**src/rtl/scaled_sprite_anim_renderer_pkg.sv**
```systemverilog
// Shared types and bitmap generator for the scaled sprite animation renderer.
// Contents: rgb332_t, TRANSPARENT_ENCODING, anim_state_t, sprite_pixel().
// Imported by the interface, the frame ROM and the top.
package sprite_pkg;

  typedef logic [7:0] rgb332_t;

  localparam rgb332_t TRANSPARENT_ENCODING = 8'hFF;

  typedef enum logic [1:0] {
    ALIVE = 2'd0,
    POP   = 2'd1,
    GONE  = 2'd2
  } anim_state_t;

  // Bitmap content. Distances are taken in doubled units so that the centre
  // of an even-sized bitmap lands on a pixel corner. Frame 0 is a solid ball
  // with a bright core; pop frames are rings whose hole grows with the frame.
  function automatic rgb332_t sprite_pixel(int f, int y, int x, int w, int h,
                                           int nf, rgb332_t transp);
    int dx;
    int dy;
    int d2;
    int r2;
    logic [2:0] shade;
    dx    = 2 * x - (w - 1);
    dy    = 2 * y - (h - 1);
    d2    = dx * dx + dy * dy;
    r2    = w * w;
    shade = f[2:0];
    if (d2 > r2) return transp;
    if (f == 0) return (d2 * 4 <= r2) ? 8'hFC : 8'hF0;
    if (d2 * nf >= r2 * f) return {3'd7, shade, 2'b00};
    return transp;
  endfunction

endpackage

```
**src/rtl/scaled_sprite_anim_renderer_if.sv**
```systemverilog
// Pixel/control bundle between ball logic, the sprite renderer and the drawing mux.
// master: drives offsets, bracket, visibility, frame strobe and pop/rearm requests.
// slave: the renderer; returns pixel, drawing request and animation status. Macro: SPRITE_TINT_EN.
interface scaled_sprite_anim_renderer_if;
  import sprite_pkg::*;

  logic        startOfFrame;
  logic [10:0] offsetX;
  logic [10:0] offsetY;
  logic        InsideRectangle;
  logic        visible;
  logic        popReq;
  logic        rearm;
`ifdef SPRITE_TINT_EN
  rgb332_t     tintColor;
`endif
  logic        drawingRequest;
  rgb332_t     RGBout;
  logic        popping;
  logic        popDone;

`ifdef SPRITE_TINT_EN
  modport master (output startOfFrame, offsetX, offsetY, InsideRectangle, visible,
                         popReq, rearm, tintColor,
                  input  drawingRequest, RGBout, popping, popDone);
  modport slave  (input  startOfFrame, offsetX, offsetY, InsideRectangle, visible,
                         popReq, rearm, tintColor,
                  output drawingRequest, RGBout, popping, popDone);
`else
  modport master (output startOfFrame, offsetX, offsetY, InsideRectangle, visible,
                         popReq, rearm,
                  input  drawingRequest, RGBout, popping, popDone);
  modport slave  (input  startOfFrame, offsetX, offsetY, InsideRectangle, visible,
                         popReq, rearm,
                  output drawingRequest, RGBout, popping, popDone);
`endif
endinterface

```
**src/rtl/scaled_sprite_anim_renderer_rom.sv**
```systemverilog
// Combinational multi-frame sprite bitmap: pix_o = rom[frame_i][sy_i][sx_i].
// Ports: frame_i/sy_i/sx_i table indices (caller keeps them in range), pix_o RGB332 pixel.
// Table is elaborated from sprite_pkg::sprite_pixel, so it folds to constants.
module sprite_frame_rom
  import sprite_pkg::*;
#(
  parameter int      WIDTH_X     = 20,
  parameter int      HEIGHT_Y    = 20,
  parameter int      NUM_FRAMES  = 4,
  parameter rgb332_t TRANSPARENT = TRANSPARENT_ENCODING,
  localparam int     FW = $clog2(NUM_FRAMES),
  localparam int     YW = $clog2(HEIGHT_Y),
  localparam int     XW = $clog2(WIDTH_X)
) (
  input  logic [FW-1:0] frame_i,
  input  logic [YW-1:0] sy_i,
  input  logic [XW-1:0] sx_i,
  output rgb332_t       pix_o
);

  rgb332_t rom [NUM_FRAMES][HEIGHT_Y][WIDTH_X];

  for (genvar f = 0; f < NUM_FRAMES; f++) begin : g_f
    for (genvar y = 0; y < HEIGHT_Y; y++) begin : g_y
      for (genvar x = 0; x < WIDTH_X; x++) begin : g_x
        assign rom[f][y][x] = sprite_pixel(f, y, x, WIDTH_X, HEIGHT_Y,
                                           NUM_FRAMES, TRANSPARENT);
      end
    end
  end

  assign pix_o = rom[frame_i][sy_i][sx_i];

endmodule

```
**src/rtl/scaled_sprite_anim_renderer.sv**
```systemverilog
// Scaled ball sprite with pop animation; one registered RGB332 pixel per clk (latency 1).
// Ports: clk, resetN (async, active-low), bus (slave modport: offsets/control in, pixel/status out).
// Optional SPRITE_TINT_EN: opaque pixels drawn during POP are replaced by tintColor.
module scaled_sprite_anim_renderer
  import sprite_pkg::*;
#(
  parameter int      WIDTH_X     = 20,
  parameter int      HEIGHT_Y    = 20,
  parameter int      SCALE_SHIFT = 1,
  parameter int      NUM_FRAMES  = 4,
  parameter int      FRAME_HOLD  = 6,
  parameter rgb332_t TRANSPARENT = TRANSPARENT_ENCODING
) (
  input  logic                          clk,
  input  logic                          resetN,
  scaled_sprite_anim_renderer_if.slave  bus
);

  localparam int FW = $clog2(NUM_FRAMES);
  localparam int YW = $clog2(HEIGHT_Y);
  localparam int XW = $clog2(WIDTH_X);
  localparam int HW = (FRAME_HOLD > 1) ? $clog2(FRAME_HOLD) : 1;

  anim_state_t   state_q, state_d;
  logic [FW-1:0] frame_q, frame_d;
  logic [HW-1:0] hold_q, hold_d;
  logic          pop_done_q, pop_done_d;
  rgb332_t       rgb_q, rgb_d;

  // ---------------- animation FSM ----------------
  always_comb begin
    state_d    = state_q;
    frame_d    = frame_q;
    hold_d     = hold_q;
    pop_done_d = 1'b0;
    if (bus.rearm) begin
      // rearm has priority over popReq in every state
      state_d = ALIVE;
      frame_d = '0;
      hold_d  = '0;
    end else begin
      unique case (state_q)
        ALIVE: begin
          frame_d = '0;
          if (bus.popReq) begin
            state_d = POP;
            frame_d = FW'(1);
            hold_d  = '0;
          end
        end
        POP: begin
          if (bus.startOfFrame) begin
            if (hold_q == HW'(FRAME_HOLD - 1)) begin
              hold_d = '0;
              if (frame_q == FW'(NUM_FRAMES - 1)) begin
                state_d    = GONE;
                pop_done_d = 1'b1;
              end else begin
                frame_d = frame_q + FW'(1);
              end
            end else begin
              hold_d = hold_q + HW'(1);
            end
          end
        end
        GONE: ;
        default: state_d = ALIVE;
      endcase
    end
  end

  // ---------------- pixel path ----------------
  logic [10:0]   sx, sy;
  logic          in_range;
  logic [XW-1:0] rom_x;
  logic [YW-1:0] rom_y;
  rgb332_t       rom_pix;

  assign sx       = bus.offsetX >> SCALE_SHIFT;
  assign sy       = bus.offsetY >> SCALE_SHIFT;
  assign in_range = (sx < 11'(WIDTH_X)) && (sy < 11'(HEIGHT_Y));
  // Out-of-range coordinates are forced to 0 so the ROM is never addressed past its edge.
  assign rom_x    = in_range ? sx[XW-1:0] : '0;
  assign rom_y    = in_range ? sy[YW-1:0] : '0;

  sprite_frame_rom #(
    .WIDTH_X     (WIDTH_X),
    .HEIGHT_Y    (HEIGHT_Y),
    .NUM_FRAMES  (NUM_FRAMES),
    .TRANSPARENT (TRANSPARENT)
  ) u_rom (
    .frame_i (frame_q),
    .sy_i    (rom_y),
    .sx_i    (rom_x),
    .pix_o   (rom_pix)
  );

  always_comb begin
    rgb_d = TRANSPARENT;
    if (bus.InsideRectangle && bus.visible && state_q != GONE && in_range) begin
      rgb_d = rom_pix;
`ifdef SPRITE_TINT_EN
      if (state_q == POP && rom_pix != TRANSPARENT) rgb_d = bus.tintColor;
`endif
    end
  end

  always_ff @(posedge clk or negedge resetN) begin
    if (!resetN) begin
      state_q    <= ALIVE;
      frame_q    <= '0;
      hold_q     <= '0;
      pop_done_q <= 1'b0;
      rgb_q      <= TRANSPARENT;
    end else begin
      state_q    <= state_d;
      frame_q    <= frame_d;
      hold_q     <= hold_d;
      pop_done_q <= pop_done_d;
      rgb_q      <= rgb_d;
    end
  end

  assign bus.RGBout         = rgb_q;
  assign bus.drawingRequest = (rgb_q != TRANSPARENT);
  assign bus.popping        = (state_q == POP);
  assign bus.popDone        = pop_done_q;

endmodule

```
**src/flat_wrapper.sv**
```systemverilog
// flat-port wrapper written by rule: the top's interface ports become plain ports
module scaled_sprite_anim_renderer_flat import sprite_pkg::*;
#(
  parameter int      WIDTH_X     = 20,
  parameter int      HEIGHT_Y    = 20,
  parameter int      SCALE_SHIFT = 1,
  parameter int      NUM_FRAMES  = 4,
  parameter int      FRAME_HOLD  = 6,
  parameter rgb332_t TRANSPARENT = TRANSPARENT_ENCODING
)
  (clk, resetN, bus_startOfFrame, bus_offsetX, bus_offsetY, bus_InsideRectangle, bus_visible, bus_popReq, bus_rearm, bus_drawingRequest, bus_RGBout, bus_popping, bus_popDone);
  scaled_sprite_anim_renderer_if bus_i ();
  input  logic clk;
  input  logic resetN;
  input wire logic [$bits(bus_i.startOfFrame)-1:0] bus_startOfFrame;
  input wire logic [$bits(bus_i.offsetX)-1:0] bus_offsetX;
  input wire logic [$bits(bus_i.offsetY)-1:0] bus_offsetY;
  input wire logic [$bits(bus_i.InsideRectangle)-1:0] bus_InsideRectangle;
  input wire logic [$bits(bus_i.visible)-1:0] bus_visible;
  input wire logic [$bits(bus_i.popReq)-1:0] bus_popReq;
  input wire logic [$bits(bus_i.rearm)-1:0] bus_rearm;
  output wire logic [$bits(bus_i.drawingRequest)-1:0] bus_drawingRequest;
  output wire logic [$bits(bus_i.RGBout)-1:0] bus_RGBout;
  output wire logic [$bits(bus_i.popping)-1:0] bus_popping;
  output wire logic [$bits(bus_i.popDone)-1:0] bus_popDone;
  assign bus_i.startOfFrame = bus_startOfFrame;
  assign bus_i.offsetX = bus_offsetX;
  assign bus_i.offsetY = bus_offsetY;
  assign bus_i.InsideRectangle = bus_InsideRectangle;
  assign bus_i.visible = bus_visible;
  assign bus_i.popReq = bus_popReq;
  assign bus_i.rearm = bus_rearm;
  assign bus_drawingRequest = bus_i.drawingRequest;
  assign bus_RGBout = bus_i.RGBout;
  assign bus_popping = bus_i.popping;
  assign bus_popDone = bus_i.popDone;
  scaled_sprite_anim_renderer #(.WIDTH_X(WIDTH_X), .HEIGHT_Y(HEIGHT_Y), .SCALE_SHIFT(SCALE_SHIFT), .NUM_FRAMES(NUM_FRAMES), .FRAME_HOLD(FRAME_HOLD), .TRANSPARENT(TRANSPARENT)) u_core (.clk(clk), .resetN(resetN), .bus(bus_i));
endmodule
```
**config.mk**
```make
export PLATFORM = ihp-sg13g2
export DESIGN_NAME = scaled_sprite_anim_renderer_flat
export DESIGN_NICKNAME = d
export VERILOG_FILES = /design/src/rtl/scaled_sprite_anim_renderer_pkg.sv /design/src/rtl/scaled_sprite_anim_renderer_if.sv /design/src/rtl/scaled_sprite_anim_renderer_rom.sv /design/src/rtl/scaled_sprite_anim_renderer.sv /design/src/flat_wrapper.sv
export SDC_FILE = /design/constraint.sdc
export NUM_CORES = 1
export LEC_CHECK = 0
export ABC_AREA = 1
export BUFFER_PORTS_ARGS = -buffer_cell sg13g2_buf_4
export CAP_MARGIN = 20
export CORE_AREA = 22 22 111 114
export CTS_CLUSTER_DIAMETER = 50
export DETAILED_ROUTE_END_ITERATION = 10
export DIE_AREA = 0 0 133 136
export PLACE_DENSITY = 0.92
export SLEW_MARGIN = 15
export SYNTH_ARGS = -nofsm -noshare
export SYNTH_HDL_FRONTEND = slang
export SYNTH_SLANG_ARGS = --single-unit
```
**constraint.sdc**
```tcl
create_clock -name clk -period 2.36 [get_ports clk]
set_clock_uncertainty 0.1 [all_clocks]
set_input_delay 0.236 -clock clk [delete_from_list [all_inputs] [get_ports clk]]
set_output_delay 0.236 -clock clk [all_outputs]
set_load 0.02 [all_outputs]
```
==> metrics.txt, run 1 <==
status=complete, no violations; setup violators final=0; WP data arrival=1990 ps; synthesized area=about 4700 sq um; GRT overflow=0; Num CTS Buffers=3; sequential share of the synthesized area=around 13%; Yosys reg bits=12; RSZ-0062 raised after global routing=false; post_cts resized=0; Pleak=0.192 uW; Startpoint Class=primary input; Hold Buf Count CTS=0; total track usage=9.24%; max-fanout violation count=0; wire length per cell=21.8 um; hold path cells=3; Crit Path Class=in -> reg; # Post-CTS Setup Buffers=0; num ports=40; Worst Path Required=between 2000 and 2500 ps; worst-path maximum fanout=6; Tcrit/Tclk final=between 80 and 90%; WL final=12100 um; std cell rows=24; Max Fclk=between 400 and 500 MHz; global-route wire length before repair=19500 um; end-of-flow core utilization=roughly two thirds; PD cells=between 150 and 200 nW/um^2; Max Root-Sink Buffers=2; setup_tns=0 ps; min cycle time layout=~2000 ps; largest net degree at the start of global routing=9; Well Taps=0; port buffer count=34; worst hold path type=in -> reg; Num Clock Sinks=12; P&R area growth vs syn=12.5%; height of the die=approximately 140 um; Final Hold Violating Endpoints=0; vias per cell=around 6.4; via count=roughly 3500; initial antenna violation count=0; antenna cells=0; Ys Warns=1; Synth Instances=502; FILL cells=497; chip width=133 um; Synth Area per Inst=roughly 9.3 sq um; crit end category=flip-flop; total die area=~18000 sq um; area of the core=8060 sq um; number of global-route vias before repair=~3200; drt drc=0; share of post-route cells with drive strength above 1=~15%; max-slew violation count=0; Distinct cells, synth=29; 1st-iter DRT viols=between 300 and 400; H-tree level count=1; final net count=approximately 590; Antenna Nets Post-Route=0; TritonCTS clock tree=built; Root Driver=buf_4; GPL Wtd Cong=~0.55; TritonRoute pass-1 iters=5; Relative slew margins=about nine tenths; Initial Util=between 50% and 60%; worst-margin pin slew=about 260 ps; worst r2r path cells=16; Max-Cap Viols=0; DP HPWL=between 10000 and 15000 um; VDD IR max=approximately 5500 uV; clock slew at reported path FFs=roughly 40 ps; latest clock arrival within the worst-skew pair=~170 ps
critical path, stage by stage:
cell     delay, ps
buf_4           60
inv_4           50
nand2_2         90
nand2_2         50
nor2b_2        160
nand2_2        160
a21oi_2        150
buf_1          180
nand2_2        110
nand2_1         50
nand3_1         90
a21oi_1        140
a21oi_1        110
nand2_1         50
nand2_1         50
nand2_1         40
nand3_1        130
a21oi_1         90
flip-flops by register name (all words and copies together) (netlist names):
register,flops
u_core.bus.popDone,1
u_core.bus.RGBout,4
u_core.frame_q,2
u_core.hold_q,3
u_core.state_q,2
synthesized netlist by cell type:
master / count / area, sq um
and2_1: 3 / 27.2
a21oi_2: 7 / 102
nor2_2: 12 / 131
nor3_1: 8 / 72.6
inv_2: 5 / 36.3
nand2_1: 140 / 1020
nand2_2: 14 / 152
tiehi: 1 / 7.26
dfrbpq_1: 12 / 588
buf_8: 1 / 23.6
nand2b_1: 9 / 81.6
inv_1: 50 / 272
a21o_1: 4 / 50.8
nand4_1: 5 / 54.4
nor3_2: 1 / 16.3
buf_1: 13 / 94.3
nor4_1: 1 / 10.9
nor2b_1: 6 / 54.4
a21oi_1: 60 / 544
o21ai_1: 42 / 381
nor2b_2: 2 / 25.4
xnor2_1: 1 / 14.5
or2_1: 1 / 9.07
nor2_1: 50 / 363
nand3_1: 37 / 336
inv_4: 3 / 32.7
buf_2: 7 / 63.5
buf_4: 5 / 72.6
a22oi_1: 2 / 21.7
through the flow:
stage	total power [uW]	instance area, sq um	setup slack [ps]	hold slack, ps	instances
floorplan	608	4670	580	161	504
global placement	717	5190	260	174	551
detailed placement	733	5190	204	180	551
CTS	820	5240	383	138	554
global route	878	5240	158	150	554
finish	827	5240	317	142	554
cells in the final DEF (no fill, tap or decap), drive strengths merged:
master	Yosys	routed
and2	3	3
nand2b	9	9
tiehi	1	3
nor2	62	62
a22oi	2	2
inv	58	58
xnor2	1	1
nand2	154	154
buf	26	76
nor4	1	1
a21oi	67	67
nor2b	8	8
a21o	4	4
nand4	5	5
nand3	37	37
or2	1	1
dfrbpq	12	12
o21ai	42	42
nor3	9	9
where the power goes:
group | switching [uW] | internal [uW]
clock | 37.7 | 46.6
combinational | 263 | 125
sequential | 21.7 | 332
worst paths after layout:
path	to	start	slack, ps
setup / recovery	u_core.bus.RGBout[2]	bus_offsetY[4]	320
hold / removal	u_core.bus.popDone	bus_startOfFrame	140
setup reg to reg	u_core.bus.RGBout[4]	u_core.frame_q[0]	510
hold reg to reg	u_core.hold_q[2]	u_core.hold_q[2]	190
max in group asynchronous	u_core.state_q[1]	resetN	1730
min in group asynchronous	u_core.hold_q[1]	resetN	160
area by class of cell:
class	instances	area [sq um]	area share (%)
Inverter	58	341	6.51
Multi-Input combinational cell	405	3460	66.1
Timing Repair Buffer	73	778	14.9
Sequential cell	12	588	11.2
Tie cell	3	21.8	0.416
Clock buffer	3	43.5	0.832
per-layer routing:
metal	track usage [%]	wire [um]	vias to the layer above
Metal5	0	56	-
Metal4	0.321	1360	12
Metal3	12.6	4820	252
Metal2	26.0	5860	1561
Metal1	-	-	1724
kinds of logic (layout without fill, tap and decap cells):
family	after synthesis	count (layout)	share of synthesized area, %
simple gates	289	289	50.5
flops	12	12	12.6
other cells	1	3	0.156
xor+xnor	1	1	0.312
buf+inv	84	134	12.8
compound gates	115	115	23.6
(Power assumes the default switching activity.)
==> inputs of run 2 (changes only) <==
--- a/config.mk
+++ b/config.mk
@@ -8,11 +8,11 @@
 export ABC_AREA = 1
 export BUFFER_PORTS_ARGS = -buffer_cell sg13g2_buf_4
 export CAP_MARGIN = 20
-export CORE_AREA = 22 22 111 114
+export CORE_AREA = 22 22 115 118
 export CTS_CLUSTER_DIAMETER = 50
 export DETAILED_ROUTE_END_ITERATION = 10
-export DIE_AREA = 0 0 133 136
-export PLACE_DENSITY = 0.92
+export DIE_AREA = 0 0 137 140
+export PLACE_DENSITY = 0.89
 export SLEW_MARGIN = 15
 export SYNTH_ARGS = -nofsm -noshare
 export SYNTH_HDL_FRONTEND = slang
==> constraint.sdc (replaced) <==
create_clock -name clk -period 1.7 [get_ports clk]
set_clock_uncertainty 0.1 [all_clocks]
set_input_delay 0.17 -clock clk [delete_from_list [all_inputs] [get_ports clk]]
set_output_delay 0.17 -clock clk [all_outputs]
set_load 0.02 [all_outputs]
==> run 2 against run 1 <==
  * Highest routed layer unchanged
  * Routed wire length is 32% higher
  * Core utilization is 8.6 points higher
  * Largest cell class unchanged
  * The run now ends with negative setup slack unresolved
  * Critical endpoint unchanged
  * Flip-flop and latch count stayed put
==> metrics.txt, run 2 (synthesized netlist as in run 1, its figures left out) <==
status=finished with violations (was complete, no violations); Final Hold Violating Endpoints=0 (unchanged); Reg-to-Reg Start=u_core.frame_q[1] (was u_core.frame_q[0]); height of the die=140 um (was 136 um); area of the core=8750 sq um (was 8060 sq um); worst-margin pin slew=293 ps (was 263 ps); DP HPWL=11700 um (was 10200 um); via count=4311 (was 3549); number of global-route vias before repair=3663 (was 3194); pre-CTS WS=-261 ps (was 204 ps); design area=6440 sq um (was 5240 sq um); VDD IR max=3940 uV (was 5460 uV); max incr delay on CP=190 ps (was 180 ps); max-slew violation count=0 (unchanged); leading cell type in the layout, fill and taps excluded=nand2_1 (unchanged); Root Driver=buf_4 (unchanged); CP Launch Point=bus_offsetY[7] (was bus_offsetY[4]); antenna cells=0 (unchanged); total track usage=10.2% (was 9.24%); setup violators final=4 (was 0); Final WS setup=-177 ps (was 317 ps); P&R area growth vs syn=38.4% (was 12.5%); num ports=40 (unchanged); total die area=19200 sq um (was 18100 sq um); critical path's slowest cell=nor3_2 (was buf_1); std cell rows=25 (was 24); cells along the critical path=buf_8 -> nor2_2 -> buf_1 -> buf_1 -> nand2_1 -> nor2b_1 -> nand2_1 -> nor3_2 -> nor2b_1 -> inv_2 -> nor2_2 -> o21ai_1 -> nand2_1 -> nand2_2 -> nand3_1 -> nand3_1 -> nand2_1 -> nand2_1 -> nand3_1 -> a21oi_1 (was buf_4 -> inv_4 -> nand2_2 -> nand2_2 -> nor2b_2 -> nand2_2 -> a21oi_2 -> buf_1 -> nand2_2 -> nand2_1 -> nand3_1 -> a21oi_1 -> a21oi_1 -> nand2_1 -> nand2_1 -> nand2_1 -> nand3_1 -> a21oi_1); drt drc=0 (unchanged); PD cells=198 nW/um^2 (was 158 nW/um^2); Max Root-Sink Buffers=2 (unchanged); final net count=698 (was 585); WP data arrival=1830 ps (was 1990 ps); crit end category=flip-flop (unchanged); H-tree level count=1 (unchanged); wire length per cell=24.0 um (was 21.8 um); violated checks=negative setup slack; Well Taps=0 (unchanged); worst setup path endpoint=u_core.bus.RGBout[2] (unchanged); share of post-route cells with drive strength above 1=24.6% (was 14.8%); Tcrit/Tclk final=110%; GRT overflow=0 (unchanged); worst hold path type=in -> reg (unchanged); Pleak=0.194 uW (was 0.192 uW); port buffer count=34 (unchanged); Num CTS Buffers=3 (unchanged); Design Power=1280 uW (was 827 uW); initial antenna violation count=0 (unchanged); end-of-flow core utilization=73.6% (was 65.0%); worst hold slack=65.4 ps (was 142 ps); Antenna Nets Post-Route=0 (unchanged); Initial Util=53.2% (was 57.8%); Worst Path Required=1650 ps (was 2310 ps); Max Fclk=around 530 MHz; Max-Cap Viols=0 (unchanged); max-fanout violation count=0 (unchanged); min cycle time layout=roughly 1900 ps; latest clock arrival within the worst-skew pair=170 ps (about the same); Multi-input gate area=3650 sq um (was 3460 sq um); R2R Setup Slk=-80 ps (was 510 ps); worst-path maximum fanout=4 (was 6); DP Area=5970 sq um (was 5190 sq um); Crit Path Class=in -> reg (unchanged); global-route wire length before repair=22900 um (was 19500 um); TritonRoute pass-1 iters=4 (was 5); FILL cells=404 (was 497); Num Clock Sinks=12 (unchanged); CP most frequent cell=nand2_1; GPL Wtd Cong=0.549 (was 0.552); RSZ-0062 raised after global routing=true (was false); FF/Latch Area=588 sq um (unchanged); Hold Buf Count CTS=0 (unchanged); reg2reg end=u_core.bus.RGBout[2] (was u_core.bus.RGBout[4]); clock slew at reported path FFs=40 ps (about the same); 1st-iter DRT viols=600 (was 345); Relative slew margins=88.3% (was 89.5%); Largest register FFs=4 (unchanged); worst r2r path cells=13 (was 16); largest net degree at the start of global routing=9 (unchanged); most frequent cells in the layout=117 x nand2_1, 116 x buf_1, 52 x a21oi_1, 49 x inv_1, 45 x buf_4 (was 140 x nand2_1, 60 x a21oi_1, 50 x inv_1, 50 x nor2_1, 42 x o21ai_1); Startpoint Class=primary input (unchanged); WL final=16000 um (was 12100 um); chip width=137 um (was 133 um); TritonCTS clock tree=built (unchanged); vias per cell=6.46 (was 6.41)
## run 2: cell count changes in the layout (fill, tap and decap cells not counted), sizes merged
cell and change:
buf +113
## run 2: worst max-delay path: cells and delay by family
family                 cells  cell delay (ps)
AND/OR/NAND/NOR           14             1160
buffers and inverters      4              270
AO/OA/AOI/OAI              2              230
## run 2: worst min-delay path by stage
stage / from / endpoint / slack (ps) / cells after the start
after global routing: bus_startOfFrame / u_core.bus.popDone / 70 / 3
after detailed placement: u_core.hold_q[2] / u_core.hold_q[2] / 200 / 2
after CTS: bus_startOfFrame / u_core.bus.popDone / 60 / 3
after global placement: u_core.hold_q[2] / u_core.hold_q[2] / 170 / 2
final: bus_startOfFrame / u_core.bus.popDone / 70 / 3
after floorplan: u_core.hold_q[2] / u_core.hold_q[2] / 160 / 2
## run 2: per-stage QoR
stage	cells	TNS (ps)
2_1_floorplan	504	-11.6
3_3_place_gp	643	-681
3_5_place_dp	643	-943
4_1_cts	656	-23.4
5_1_grt	667	-964
6_report	667	-644
## run 2: layer usage
metal | wire, um | part of all wire [%] | vias up | track usage [%]
Metal5 | 69 | 0.43 | - | 0
Metal4 | 3050 | 19 | 12 | 1.70
Metal3 | 5800 | 36 | 473 | 13.1
Metal2 | 7070 | 44 | 1872 | 28.3
Metal1 | - | - | 1954 | -
## run 2: layout make-up
type	count	area share (%)
Timing Repair Buffer	186	27.9
Inverter	58	5.32
Clock buffer	3	0.676
Sequential cell	12	9.13
Multi-Input combinational cell	405	56.6
Tie cell	3	0.338
## run 2: repair_timing
item                       CTS  global route
setup buffers               10            13
pin swaps                   19            34
gates resized for setup     24            39
setup endpoints to repair    4             4
## run 2: report_power, final
group / total, uW / internal (uW) / switching [uW]
combinational: 676 / 239 / 437
clock: 123 / 64.9 / 57.5
sequential: 479 / 461 / 18.3
total: 1280 / 765 / 513
